==> config.mk <==
export PLATFORM = ihp-sg13g2
export DESIGN_NAME = alu
export DESIGN_NICKNAME = d
export VERILOG_FILES = /design/src/rtl/alu.sv
export SDC_FILE = /design/constraint.sdc
export NUM_CORES = 1
export LEC_CHECK = 0
export BUFFER_PORTS_ARGS = -buffer_cell sg13g2_buf_2
export CORE_ASPECT_RATIO = 0.6
export CORE_MARGIN = 20
export CORE_UTILIZATION = 30
export CTS_BUF_LIST = sg13g2_buf_4 sg13g2_buf_8
export DETAILED_ROUTE_END_ITERATION = 10
export PLACE_DENSITY = 0.55
export REMOVE_ABC_BUFFERS = 1
export SKIP_LAST_GASP = 1
export SLEW_MARGIN = 20
export SYNTH_ARGS = -nofsm -noshare
export SYNTH_HDL_FRONTEND = slang
export SYNTH_SLANG_ARGS = --single-unit
==> constraint.sdc <==
create_clock -name clk -period 3.1 [get_ports clk]
set_input_delay 0.155 -clock clk [delete_from_list [all_inputs] [get_ports clk]]
set_output_delay 0.155 -clock clk [all_outputs]
set_load 0.01 [all_outputs]
==> src/rtl/alu.sv <==
// Multi-cycle unsigned ALU with add, subtract, multiply and divide.
// Add, subtract and divide-by-zero finish in one cycle. Multiply (shift-add)
// and divide (restoring) each take WIDTH iteration cycles plus one
// completion cycle, whatever the operand values.
module alu #(
  parameter int WIDTH = 32
) (
  input  logic             clk,
  input  logic             rst,
  input  logic             start,
  input  logic [WIDTH-1:0] a,
  input  logic [WIDTH-1:0] b,
  input  logic [1:0]       opcode,
  output logic [WIDTH-1:0] result,
  output logic             ready,
  output logic             div_zero
);

  localparam int CW = $clog2(WIDTH) + 1;

  localparam logic [1:0] OP_ADD = 2'b00;
  localparam logic [1:0] OP_SUB = 2'b01;
  localparam logic [1:0] OP_MUL = 2'b10;
  localparam logic [1:0] OP_DIV = 2'b11;

  typedef enum logic [1:0] {
    IDLE = 2'd0,
    BUSY = 2'd1,
    DONE = 2'd2
  } state_t;

  state_t           state_q, state_d;
  logic [1:0]       op_q, op_d;
  // Multiply: a_q is the left-shifting multiplicand and b_q the
  // right-shifting multiplier. Divide: a_q is the dividend, which shifts out
  // while the quotient bits shift in; b_q holds the divisor unchanged.
  logic [WIDTH-1:0] a_q, a_d;
  logic [WIDTH-1:0] b_q, b_d;
  // Multiply: running product. Divide: partial remainder. The extra bit
  // is the borrow of the trial subtraction.
  logic [WIDTH:0]   acc_q, acc_d;
  logic [CW-1:0]    cnt_q, cnt_d;
  logic [WIDTH-1:0] result_q, result_d;
  logic             dz_q, dz_d;

  logic [WIDTH:0]   rem_shift;
  logic [WIDTH:0]   rem_diff;

  // State and datapath registers, cleared immediately by rst
  always_ff @(posedge clk or posedge rst) begin
    if (rst) begin
      state_q  <= IDLE;
      op_q     <= '0;
      a_q      <= '0;
      b_q      <= '0;
      acc_q    <= '0;
      cnt_q    <= '0;
      result_q <= '0;
      dz_q     <= 1'b0;
    end else begin
      state_q  <= state_d;
      op_q     <= op_d;
      a_q      <= a_d;
      b_q      <= b_d;
      acc_q    <= acc_d;
      cnt_q    <= cnt_d;
      result_q <= result_d;
      dz_q     <= dz_d;
    end
  end

  // Next-state, iteration step and completion logic
  always_comb begin
    state_d  = state_q;
    op_d     = op_q;
    a_d      = a_q;
    b_d      = b_q;
    acc_d    = acc_q;
    cnt_d    = cnt_q;
    result_d = result_q;
    dz_d     = dz_q;

    // One restoring-division step: shift in the next dividend bit, then try
    // to subtract the divisor. A set top bit means the subtraction borrowed.
    rem_shift = {acc_q[WIDTH-1:0], a_q[WIDTH-1]};
    rem_diff  = rem_shift - {1'b0, b_q};

    case (state_q)
      IDLE: begin
        if (start) begin
          op_d  = opcode;
          a_d   = a;
          b_d   = b;
          acc_d = '0;
          cnt_d = '0;
          // Only multiply and a real divide need the iteration phase.
          if (opcode == OP_MUL || (opcode == OP_DIV && b != '0)) begin
            state_d = BUSY;
          end else begin
            state_d = DONE;
          end
        end
      end

      BUSY: begin
        cnt_d = cnt_q + 1'b1;
        if (op_q == OP_MUL) begin
          if (b_q[0]) begin
            acc_d = acc_q + {1'b0, a_q};
          end
          a_d = a_q << 1;
          b_d = b_q >> 1;
        end else begin
          if (!rem_diff[WIDTH]) begin
            acc_d = rem_diff;
            a_d   = {a_q[WIDTH-2:0], 1'b1};
          end else begin
            acc_d = rem_shift;
            a_d   = {a_q[WIDTH-2:0], 1'b0};
          end
        end
        if (cnt_q == CW'(WIDTH - 1)) begin
          state_d = DONE;
        end
      end

      DONE: begin
        // result and div_zero change only here, on the edge back to IDLE.
        dz_d = 1'b0;
        case (op_q)
          OP_ADD: result_d = a_q + b_q;
          OP_SUB: result_d = a_q - b_q;
          OP_MUL: result_d = acc_q[WIDTH-1:0];
          default: begin
            if (b_q == '0) begin
              result_d = '1;
              dz_d     = 1'b1;
            end else begin
              result_d = a_q;
            end
          end
        endcase
        state_d = IDLE;
      end

      default: state_d = IDLE;
    endcase
  end

  assign result   = result_q;
  assign div_zero = dz_q;
  assign ready    = (state_q == IDLE);

endmodule

Word level (Yosys, flattened, before mapping)

Cells that the tools add are included.

Flip-flop bits (word level): 140
Input port bits: 69
Output and inout port bits: 34
Logic and storage cells: 59

$add $sub $neg: 5
Eq/ne operators: 11
Multiplexer cells: 22
Reduce and logical (&&, ||, !) cells: 13

Operator list:

| operator                                      | number |
|---|---|
| 2-to-1 mux 33 bit                             | 4 |
| 2-to-1 mux 32 bit                             | 4 |
| one-hot mux 32 bit (2 select lines)           | 2 |
| one-hot mux 32 bit (3 select lines)           | 1 |
| one-hot mux 33 bit (2 select lines)           | 1 |
| adder 33 x 32 -> 33 bit                       | 1 |
| subtractor 33 x 32 -> 33 bit                  | 1 |
| adder 32 bit                                  | 1 |
| logical NOT 32 bit                            | 1 |
| nonzero test 32 bit                           | 1 |
| subtractor 32 bit                             | 1 |
| one-hot mux 6 bit (2 select lines)            | 1 |
| == test 2 bit, second input constant          | 4 |
| adder 6 x 1 -> 6 bit, second input constant   | 1 |
| == test 6 x 5 -> 1 bit, second input constant | 1 |
| 2-to-1 mux 2 bit                              | 3 |
| 2-to-1 mux 6 bit                              | 1 |
| inequality test 2 bit, second input constant  | 3 |
| AND reduction 2 bit                           | 3 |
| AND reduction 3 bit                           | 2 |
| == test 2 x 1 -> 1 bit, second input constant | 2 |
| logical NOT 2 bit                             | 2 |
| 2-to-1 mux 1 bit                              | 4 |
| one-hot mux 2 bit (2 select lines)            | 1 |
| other kinds (5)                               | 5 |

Logic depth before layout (Yosys ltp)

Gate-level depths: netlist (run 1).

Depth in word-level cells: 6
Gate-level depth with buffers: 27
Depth with buffers taken out: 19

Worst setup path after synthesis (run 1)

No wires, ideal clock.

Path type: flip-flop to flip-flop
From: reg b_q[7]
To: reg result_q[31], in the netlist result[31]
Library setup time: 126 ps
Arrival time: 3,024 ps
Setup slack: -50 ps
Stages on the path, launching flop included: 28
Cell sequence: dfrbpq_1 -> buf_4 -> or4_1 -> buf_4 -> nor4_2 -> a22oi_1 -> and2_1 -> buf_8 -> and2_1 -> buf_4 -> a22oi_1 -> nand4_1 -> a221oi_1 -> buf_1 -> o21ai_1 -> nand4_1 -> buf_8 -> nor2_2 -> o21ai_1 -> buf_4 -> a221oi_1 -> buf_4 -> nor4_2 -> nor3_2 -> o21ai_1 -> nand3_1 -> a221oi_1 -> nor4_2

Longest elaborated chain between the ends: 3

Ends and longest elaborated chain:

| element                                                                   | line | RTL |
|---|---|---|
| start, declared                                                           | 38   | `logic [WIDTH-1:0] b_q, b_d;` |
| start signal, assigned                                                    | 55   | `b_q <= '0;` |
| start signal, assigned                                                    | 64   | `b_q <= b_d;` |
| parallel branches: the longest is 2 deep, another holds subtractor 32 bit | --   |  |
| one-hot mux 32 bit (3 select lines) *                                     | 130  | `case (op_q)` |
| end signal, assigned                                                      | 67   | `result_q <= result_d;` |
| end, declared                                                             | 43   | `logic [WIDTH-1:0] result_q, result_d;` |

Mark *: on every way between the ends.
A chain may end at the register's enable or synchronous reset.

Final worst setup path (run 1)

From: reg b_q[2]
To: reg result_q[28], in the netlist result[28]

The elaborated chain is that of the path after synthesis.

==> results.cfg, run 1 <==
[run_status]
status = complete, but fails checks
violations = fanout limit, setup timing

[clocking]
cts_buffers = 49
clk_latency_ns = 0.33
htreeDepth = 5
clockRootBuffer = buf_8
cts.clk_slew.worst_paths_ns = 0.03
cts_tree = built
cts_buffer_depth = 3
clock_sinks = 139

[synthesis]
yosys_warnings = 1
yosys-top-cells-count = nor2_1 (231), o21ai_1 (223), buf_1 (211)
synth_xor_area_frac = 0.0869
ys_seq_elements = 139
synth_seq_area_share = 0.283
ys.flop_type = dfrbpq_1
yosysTopAreaCellShare = 0.283
ys_types = 34
syn_area_um2 = 24100
muxShareOfSynthArea = 0.00302
avgSynthCellArea_um2 = 12.1
ys_top_cells_by_area = dfrbpq_1 (28%), o21ai_1 (8.4%), nor2_1 (7.0%)
synth.most_common_cell = nor2_1
synth_compound_area_frac = 0.251
yosys.area_share.simple = 0.266
synth_comb_area_leader = simple AND/OR/NAND/NOR gates
synthesis.instances = 1988
synth_area_leader_cell = dfrbpq_1

[global_routing]
overflow = 0
grt_antenna_before_repair = 0
grt_max_degree = 17
grt_pass1_wl_um = 112000
grt.total_usage = 0.0914
grt_pass1_vias = 15900

[timing]
tightest_slew_ns = 0.877
rsz0062_at_grt = yes
maxSlewHeadroom = 0.650
clock.fmax_mhz = 277
fin_skew_ns = 0.0162
worst_slack_ns = -0.506
drv_slew = 0
drv_fanout = 1
hold_ws_ns = 0.0503
hold_viol_final = 0
period_needed_ns = 3.61
finalCritPeriodShare = 1.16
setup_viol = 40

[critical_path]
r2r-start = b_q[2]
slowest_delay_ns = 0.22
path_buf_inv = 8
cp_max_fo = 4
reg2reg_to = result[28]
crit_family = compound AO/OA/AOI/OAI gates
r2r_slack_ns = -0.51
critPathLaunch = b_q[2]
reg2reg_depth = 27
worstPathArrival_ns = 3.79
endpoint_kind = flop
start_kind = flop
crit_end = result[28]
crit_top_cell = o21ai_1
critical_path_required_ns = 3.29
cp_slowest_cell = or4_1
criticalPathCategory = reg2reg
critical_path_depth = 27

[final_layout]
fillers = 5281
nets = 2519
stdcell_count = 2459
drive_gt1_frac = 0.124
antenna_cells = 0
area_growth_pct = 20.8

[run]
cap_violations = 0

[die]
fp.dieArea_um2 = 105000
core_area_um2 = 78700
die-width_um = 406
start_util = 0.306
ioPinCount = 103
taps = 0
row_count = 57
die_height_um = 259

[routing]
drc = 0
drt_iter0_markers = 961
dr.pass1.iters = 4
wl_per_cell_um = 31.1
vias = 15700
routed_via_density = 6.38
finalWirelength_um = 76500
ant_nets = 0

[hold_path]
hold_depth = 3
hold_class = in2reg

[place]
dp.cells = 2307
gp_congestion = 0.517
dp_hpwl_um = 61200
port_buffers = 102
worst min-delay path, delay by kind of cell:
kind / cells / cell delay, ns
AOI/OAI and AO/OA: 2 / 0.12
buffers and inverters: 1 / 0.06
area by class of cell:
cell class / count / area (um^2) / area share
Sequential cell: 139 / 6830 / 0.235
Inverter: 116 / 631 / 0.0217
Multi-Input combinational cell: 1481 / 14900 / 0.514
Clock inverter: 11 / 59.9 / 0.00206
Timing Repair Buffer: 663 / 5450 / 0.188
Clock buffer: 49 / 1160 / 0.0398
routing by layer:
layer | global-route usage | vias up | wire length (um)
Metal2 | 0.186 | 7346 | 33400
Metal3 | 0.178 | 519 | 40100
Metal1 | - | 7820 | -
Metal5 | 0 | - | 52
Metal4 | 0.000516 | 8 | 2980
flip-flops by register name (all words and copies together) (netlist names):
name	flops
a_q	32
acc_q	32
b_q	32
result	32
cnt_q	6
op_q	2
state_q	2
div_zero	1
through the flow:
| step | TNS [ns] | utilization | instance area (um^2) | setup slack (ns) |
|---|---|---|---|---|
| floorplan | -40.57 | - | 22100 | -1.22 |
| global placement | -14.44 | 0.339 | 26700 | -0.474 |
| detailed placement | -17.79 | 0.339 | 26700 | -0.637 |
| CTS | -3.19 | 0.360 | 28400 | -0.427 |
| global route | -13.78 | 0.369 | 29100 | -0.696 |
| finish | -5.78 | 0.369 | 29100 | -0.506 |
cell families after synthesis:
kind of cell    Yosys count
simple gates            744
buf+inv                 368
xor+xnor                144
flops                   139
compound gates          589
mux                       4
layout by cell type, fill, tap and decap left out, types with 9 or more instances in the layout:
cell type	instances
a21oi_1	139
xor2_1	34
xnor2_1	110
a21o_1	31
nand4_1	16
a221oi_1	70
nand2b_1	37
nor3_2	13
nor2b_1	55
nor2_1	225
inv_1	127
a22oi_1	115
nor4_1	15
dfrbpq_2	9
buf_1	481
nand3_1	45
nor4_2	18
or2_1	18
buf_8	65
nor3_1	40
buf_4	13
dfrbpq_1	130
o21ai_1	223
or3_1	12
nand2_1	155
or4_1	10
buf_2	152
and2_1	44
a21oi_2	11
timing repair:
item                                    in CTS  in global routing
resized for setup                           41                 48
cloned                                       0                  0
pin swaps                                   52                 61
endpoints found under the setup margin      43                 66
setup buffers                               32                 66
hold endpoints to repair                     0                  1
hold buffers                                 0                  1
worst min path at each step:
stage / from / end
2_1_floorplan: opcode[1] / op_q[1]
3_3_place_gp: a_q[25] / a_q[25]
3_5_place_dp: a_q[25] / a_q[25]
4_1_cts: b[24] / b_q[24]
5_1_grt: b[26] / b_q[26]
6_report: a[0] / a_q[0]
Power of run 1 is left out: the tool's default activity adds up to more than one toggle a clock period on the data nets, which glitch-free logic cannot reach.
==> run 2, diff against run 1 <==
--- a/config.mk
+++ b/config.mk
@@ -18,3 +18,4 @@
 export SYNTH_ARGS = -nofsm -noshare
 export SYNTH_HDL_FRONTEND = slang
 export SYNTH_SLANG_ARGS = --single-unit
+export TNS_END_PERCENT = 5
==> results.cfg, run 2 (synthesis gave the netlist of run 1 again) <==
[run_status]
status = complete, but fails checks
violations = fanout limit, setup timing

[die]
row_count = 57
core_area_um2 = 78700
taps = 0
start_util = 0.306
ioPinCount = 103
fp.dieArea_um2 = 105000
die-width_um = 406
die_height_um = 259

[global_routing]
grt_max_degree = 17
grt_pass1_wl_um = 112000
metal3_usage = 0.179
top_usage_layer = Metal2
grt_use_metal4 = 0.000913
grt_antenna_before_repair = 0
overflow = 0
grt_pass1_vias = 15800
grt.total_usage = 0.0909
use_metal2 = 0.183

[routing]
ant_nets = 0
drc = 0
finalWirelength_um = 75000
routed_via_density = 6.42
wl_per_cell_um = 31.4
dr.pass1.iters = 5
vias = 15300
drt_iter0_markers = 800

[critical_path]
crit_top_cell = nor2_1
cp_max_fo = 8
criticalPathCategory = reg2reg
crit_family = simple AND/OR/NAND/NOR gates
crit_end = acc_q[20]
reg2reg_depth = 24
critPathLaunch = b_q[0]
start_kind = flop
r2r_slack_ns = -0.49
critical_path_depth = 24
path_buf_inv = 5
reg2reg_to = acc_q[20]
critical_path_required_ns = 3.29
worstPathArrival_ns = 3.77
slowest_delay_ns = 0.27
r2r-start = b_q[0]
path_cells = buf_2, buf_1, nor2b_1, nor2_1, a221oi_1, a21oi_1, nor4_2, a21o_1, a22oi_1, nor4_1, a22oi_1, buf_4, nor3_1, or3_1, a221oi_1, nor2_1, o21ai_1, a21oi_1, xnor2_1, buf_2, buf_8, nor2_1, xnor2_1, o21ai_1
cp_slowest_cell = nor4_1
endpoint_kind = flop

[clocking]
cts_buffer_depth = 3
cts_buffers = 49
cts.clk_slew.worst_paths_ns = 0.03
cts_tree = built
htreeDepth = 5
clk_latency_ns = 0.32
clockRootBuffer = buf_8
cts-hold-fix-buffers = 0
clock_sinks = 139

[final_layout]
final_common_cell = buf_1
multi_input_area_um2 = 14700
seqCellArea_um2 = 6820
stdcell_count = 2388
fillers = 5322
nets = 2448
final_cell_mix = buf_1 (426), nor2_1 (230), o21ai_1 (223)
area_growth_pct = 17.1
drive_gt1_frac = 0.103
antenna_cells = 0
post-route-cell-area_um2 = 28200

[timing]
clock.fmax_mhz = 279
finalCritPeriodShare = 1.16
worst_slack_ns = -0.490
tightest_slew_ns = 0.853
setup_viol = 44
rsz0062_at_grt = yes
maxSlewHeadroom = 0.660
drv_slew = 0
period_needed_ns = 3.59
drv_fanout = 1
hold_ws_ns = 0.0504
hold_viol_final = 0
fin_skew_ns = 0.0123

[place]
port_buffers = 102
dp_hpwl_um = 61200
place_area_um2 = 26700
gp_congestion = 0.517
dp.cells = 2307

[hold_path]
hold_class = in2reg
hp-start = a[0]

[run]
cap_violations = 0
==> run 2: cell count changes in the layout (fill, tap and decap cells not counted), moves of 6 or more <==
cell / change
a21oi_1: +9
a21oi_2: -9
buf_1: -55
buf_2: -6
nand2_1: +6
nand2_2: -6
nor3_1: +7
nor3_2: -7
nor4_1: +8
nor4_2: -8
==> run 2: how the worst min path moves through the flow <==
stage               endpoint  depth (start not counted)
finish                a_q[0]                          3
global route          a_q[0]                          3
CTS                  b_q[24]                          3
detailed placement   a_q[25]                          2
global placement     a_q[25]                          2
floorplan            op_q[1]                          2
==> run 2: per-layer routing <==
metal	part of all wire	wire length (um)
Metal5	0.0011	80
Metal4	0.031	2320
Metal2	0.44	32800
Metal3	0.53	39800
==> run 2: area by class of cell <==
class | instances | area share
Clock inverter | 11 | 0.00213
Multi-Input combinational cell | 1481 | 0.522
Sequential cell | 139 | 0.242
Inverter | 116 | 0.0224
Timing Repair Buffer | 592 | 0.171
Clock buffer | 49 | 0.0410
==> run 2: tightest hold or removal path: stages <==
cell	delay, ns
buf_2	0.06
a21oi_1	0.07
a22oi_1	0.05
==> run 2: timing repair <==
action / in CTS / in global routing
pin swaps: 24 / 20
endpoints found under the setup margin: 43 / 66
setup buffers: 12 / 9
cloned: 0 / 0
resized for setup: 11 / 14
==> run 2: stage by stage <==
step / util / TNS [ns] / setup WS, ns
after floorplan: - / -40.57 / -1.22
after global placement: 0.339 / -14.44 / -0.474
after detailed placement: 0.339 / -17.79 / -0.637
after CTS: 0.356 / -13.47 / -0.427
after global routing: 0.358 / -30.08 / -0.734
final: 0.358 / -16.98 / -0.490
Power of run 2 is left out for the same reason.
==> run 3, diff against run 2 <==
--- a/config.mk
+++ b/config.mk
@@ -11,8 +11,8 @@
 export CORE_UTILIZATION = 30
 export CTS_BUF_LIST = sg13g2_buf_4 sg13g2_buf_8
 export DETAILED_ROUTE_END_ITERATION = 10
-export PLACE_DENSITY = 0.55
 export REMOVE_ABC_BUFFERS = 1
+export SETUP_SLACK_MARGIN = 0.4
 export SKIP_LAST_GASP = 1
 export SLEW_MARGIN = 20
 export SYNTH_ARGS = -nofsm -noshare
==> results.cfg, run 3 (synthesis gave the netlist of run 1 again) <==
[run_status]
violations = fanout limit, setup timing
status = complete, but fails checks

[routing]
drc = 0
finalWirelength_um = 73200
ant_nets = 0
drt_iter0_markers = 1008
dr.pass1.iters = 5
wl_per_cell_um = 31.1
vias = 15300
routed_via_density = 6.52

[timing]
setup_viol = 42
clock.fmax_mhz = 288
drv_fanout = 1
maxSlewHeadroom = 0.802
finalCritPeriodShare = 1.12
fin_skew_ns = 0.0121
worst_slack_ns = -0.371
drv_slew = 0
rsz0062_at_grt = yes
hold_viol_final = 0
tightest_slew_ns = 0.497
period_needed_ns = 3.47

[clocking]
clockRootBuffer = buf_8
clk_latency_ns = 0.32
cts.clk_slew.worst_paths_ns = 0.03
cts_buffers = 49
clock_sinks = 139
cts_buffer_depth = 3
cts_tree = built
htreeDepth = 5

[final_layout]
antenna_cells = 0
final_cell_mix = buf_1 (395), nor2_1 (230), o21ai_1 (223)
area_growth_pct = 16.2
nets = 2410
post-route-cell-area_um2 = 28000
drive_gt1_frac = 0.105
final_common_cell = buf_1

[run]
cap_violations = 0

[critical_path]
criticalPathCategory = reg2reg
cp_max_fo = 5
endpoint_kind = flop
critical_path_required_ns = 3.29
worstPathArrival_ns = 3.66
start_kind = flop

[place]
port_buffers = 102
dp_hpwl_um = 60400
place_area_um2 = 26400
gp_congestion = 0.520

[global_routing]
overflow = 0
grt_max_degree = 17
grt.total_usage = 0.0883
grt_pass1_wl_um = 109000
grt_pass1_vias = 15300
grt_antenna_before_repair = 0

[die]
taps = 0
ioPinCount = 103
die-width_um = 406
die_height_um = 259
start_util = 0.306
core_area_um2 = 78700
fp.dieArea_um2 = 105000
row_count = 57

[hold_path]
hold_class = in2reg
-- run 3: changes by cell type in the layout (fill, tap and decap cells not counted), sizes merged --
cell	delta
buf	-39
dlygate4sd3	+1
-- run 3: final timing paths --
| check | from | endpoint | slack [ns] | depth (start not counted) |
|---|---|---|---|---|
| setup / recovery | b_q[2] | result[31] | -0.37 | 23 |
| hold / removal | a[31] | a_q[31] | 0.06 | 3 |
| setup reg to reg | b_q[2] | result[31] | -0.37 | 23 |
| hold reg to reg | div_zero | div_zero | 0.29 | 2 |
| max in group asynchronous | rst | result[23] | 1.97 | 5 |
| min in group asynchronous | rst | a_q[3] | 0.26 | 2 |
-- run 3: worst max-delay path: stages, from the launching register on --
cell and delay, ns:
dfrbpq_2 0.19, or4_1 0.28, buf_8 0.11, nor4_2 0.13, buf_2 0.13, a21o_1 0.13
and2_2 0.13, xnor2_1 0.10, nor4_2 0.14, and3_1 0.16, a221oi_1 0.10, o21ai_1 0.11
nand4_1 0.22, buf_8 0.14, nor3_2 0.16, o21ai_1 0.09, a221oi_1 0.16, buf_2 0.16
nor4_2 0.07, nor3_2 0.16, o21ai_1 0.12, nand3_1 0.07, a221oi_1 0.10, nor4_2 0.15
-- run 3: cell type report --
cell class / instances / area, um^2
clock buffer: 49 / 1160
clock inverter: 11 / 59.9
fill: 5257 / 50700
inverter: 116 / 631
multi-input combinational: 1481 / 14700
sequential: 139 / 6820
timing repair buffer: 554 / 4570
-- run 3: stage by stage --
| stage | setup WS, ns | TNS, ns | utilization | hold slack [ns] | instances |
|---|---|---|---|---|---|
| 2_1_floorplan | -1.22 | -40.57 | - | 0.251 | 1736 |
| 5_1_grt | -0.652 | -17.15 | 0.355 | 0.0232 | 2350 |
| 3_5_place_dp | -0.442 | -10.39 | 0.336 | 0.292 | 2273 |
| 3_3_place_gp | -0.327 | -7.01 | 0.336 | 0.284 | 2273 |
| 6_report | -0.371 | -3.92 | 0.355 | 0.0588 | 2350 |
| 4_1_cts | -0.313 | -10.05 | 0.352 | 0.0158 | 2338 |
-- run 3: routing by layer --
layer | vias to the layer above | track usage | routed length, um
Metal5 | - | 0.000385 | 295
Metal4 | 27 | 0.00111 | 3270
Metal3 | 561 | 0.172 | 38200
Metal2 | 7136 | 0.179 | 31400
Metal1 | 7609 | - | -
-- run 3: timing repair --
item,CTS,global route
setup buffers,4,12
endpoints found under the hold margin,1,0
resized for setup,7,26
pin swaps,7,26
hold buffers,1,0
setup endpoints to repair,66,66
Power of run 3 is left out for the same reason.
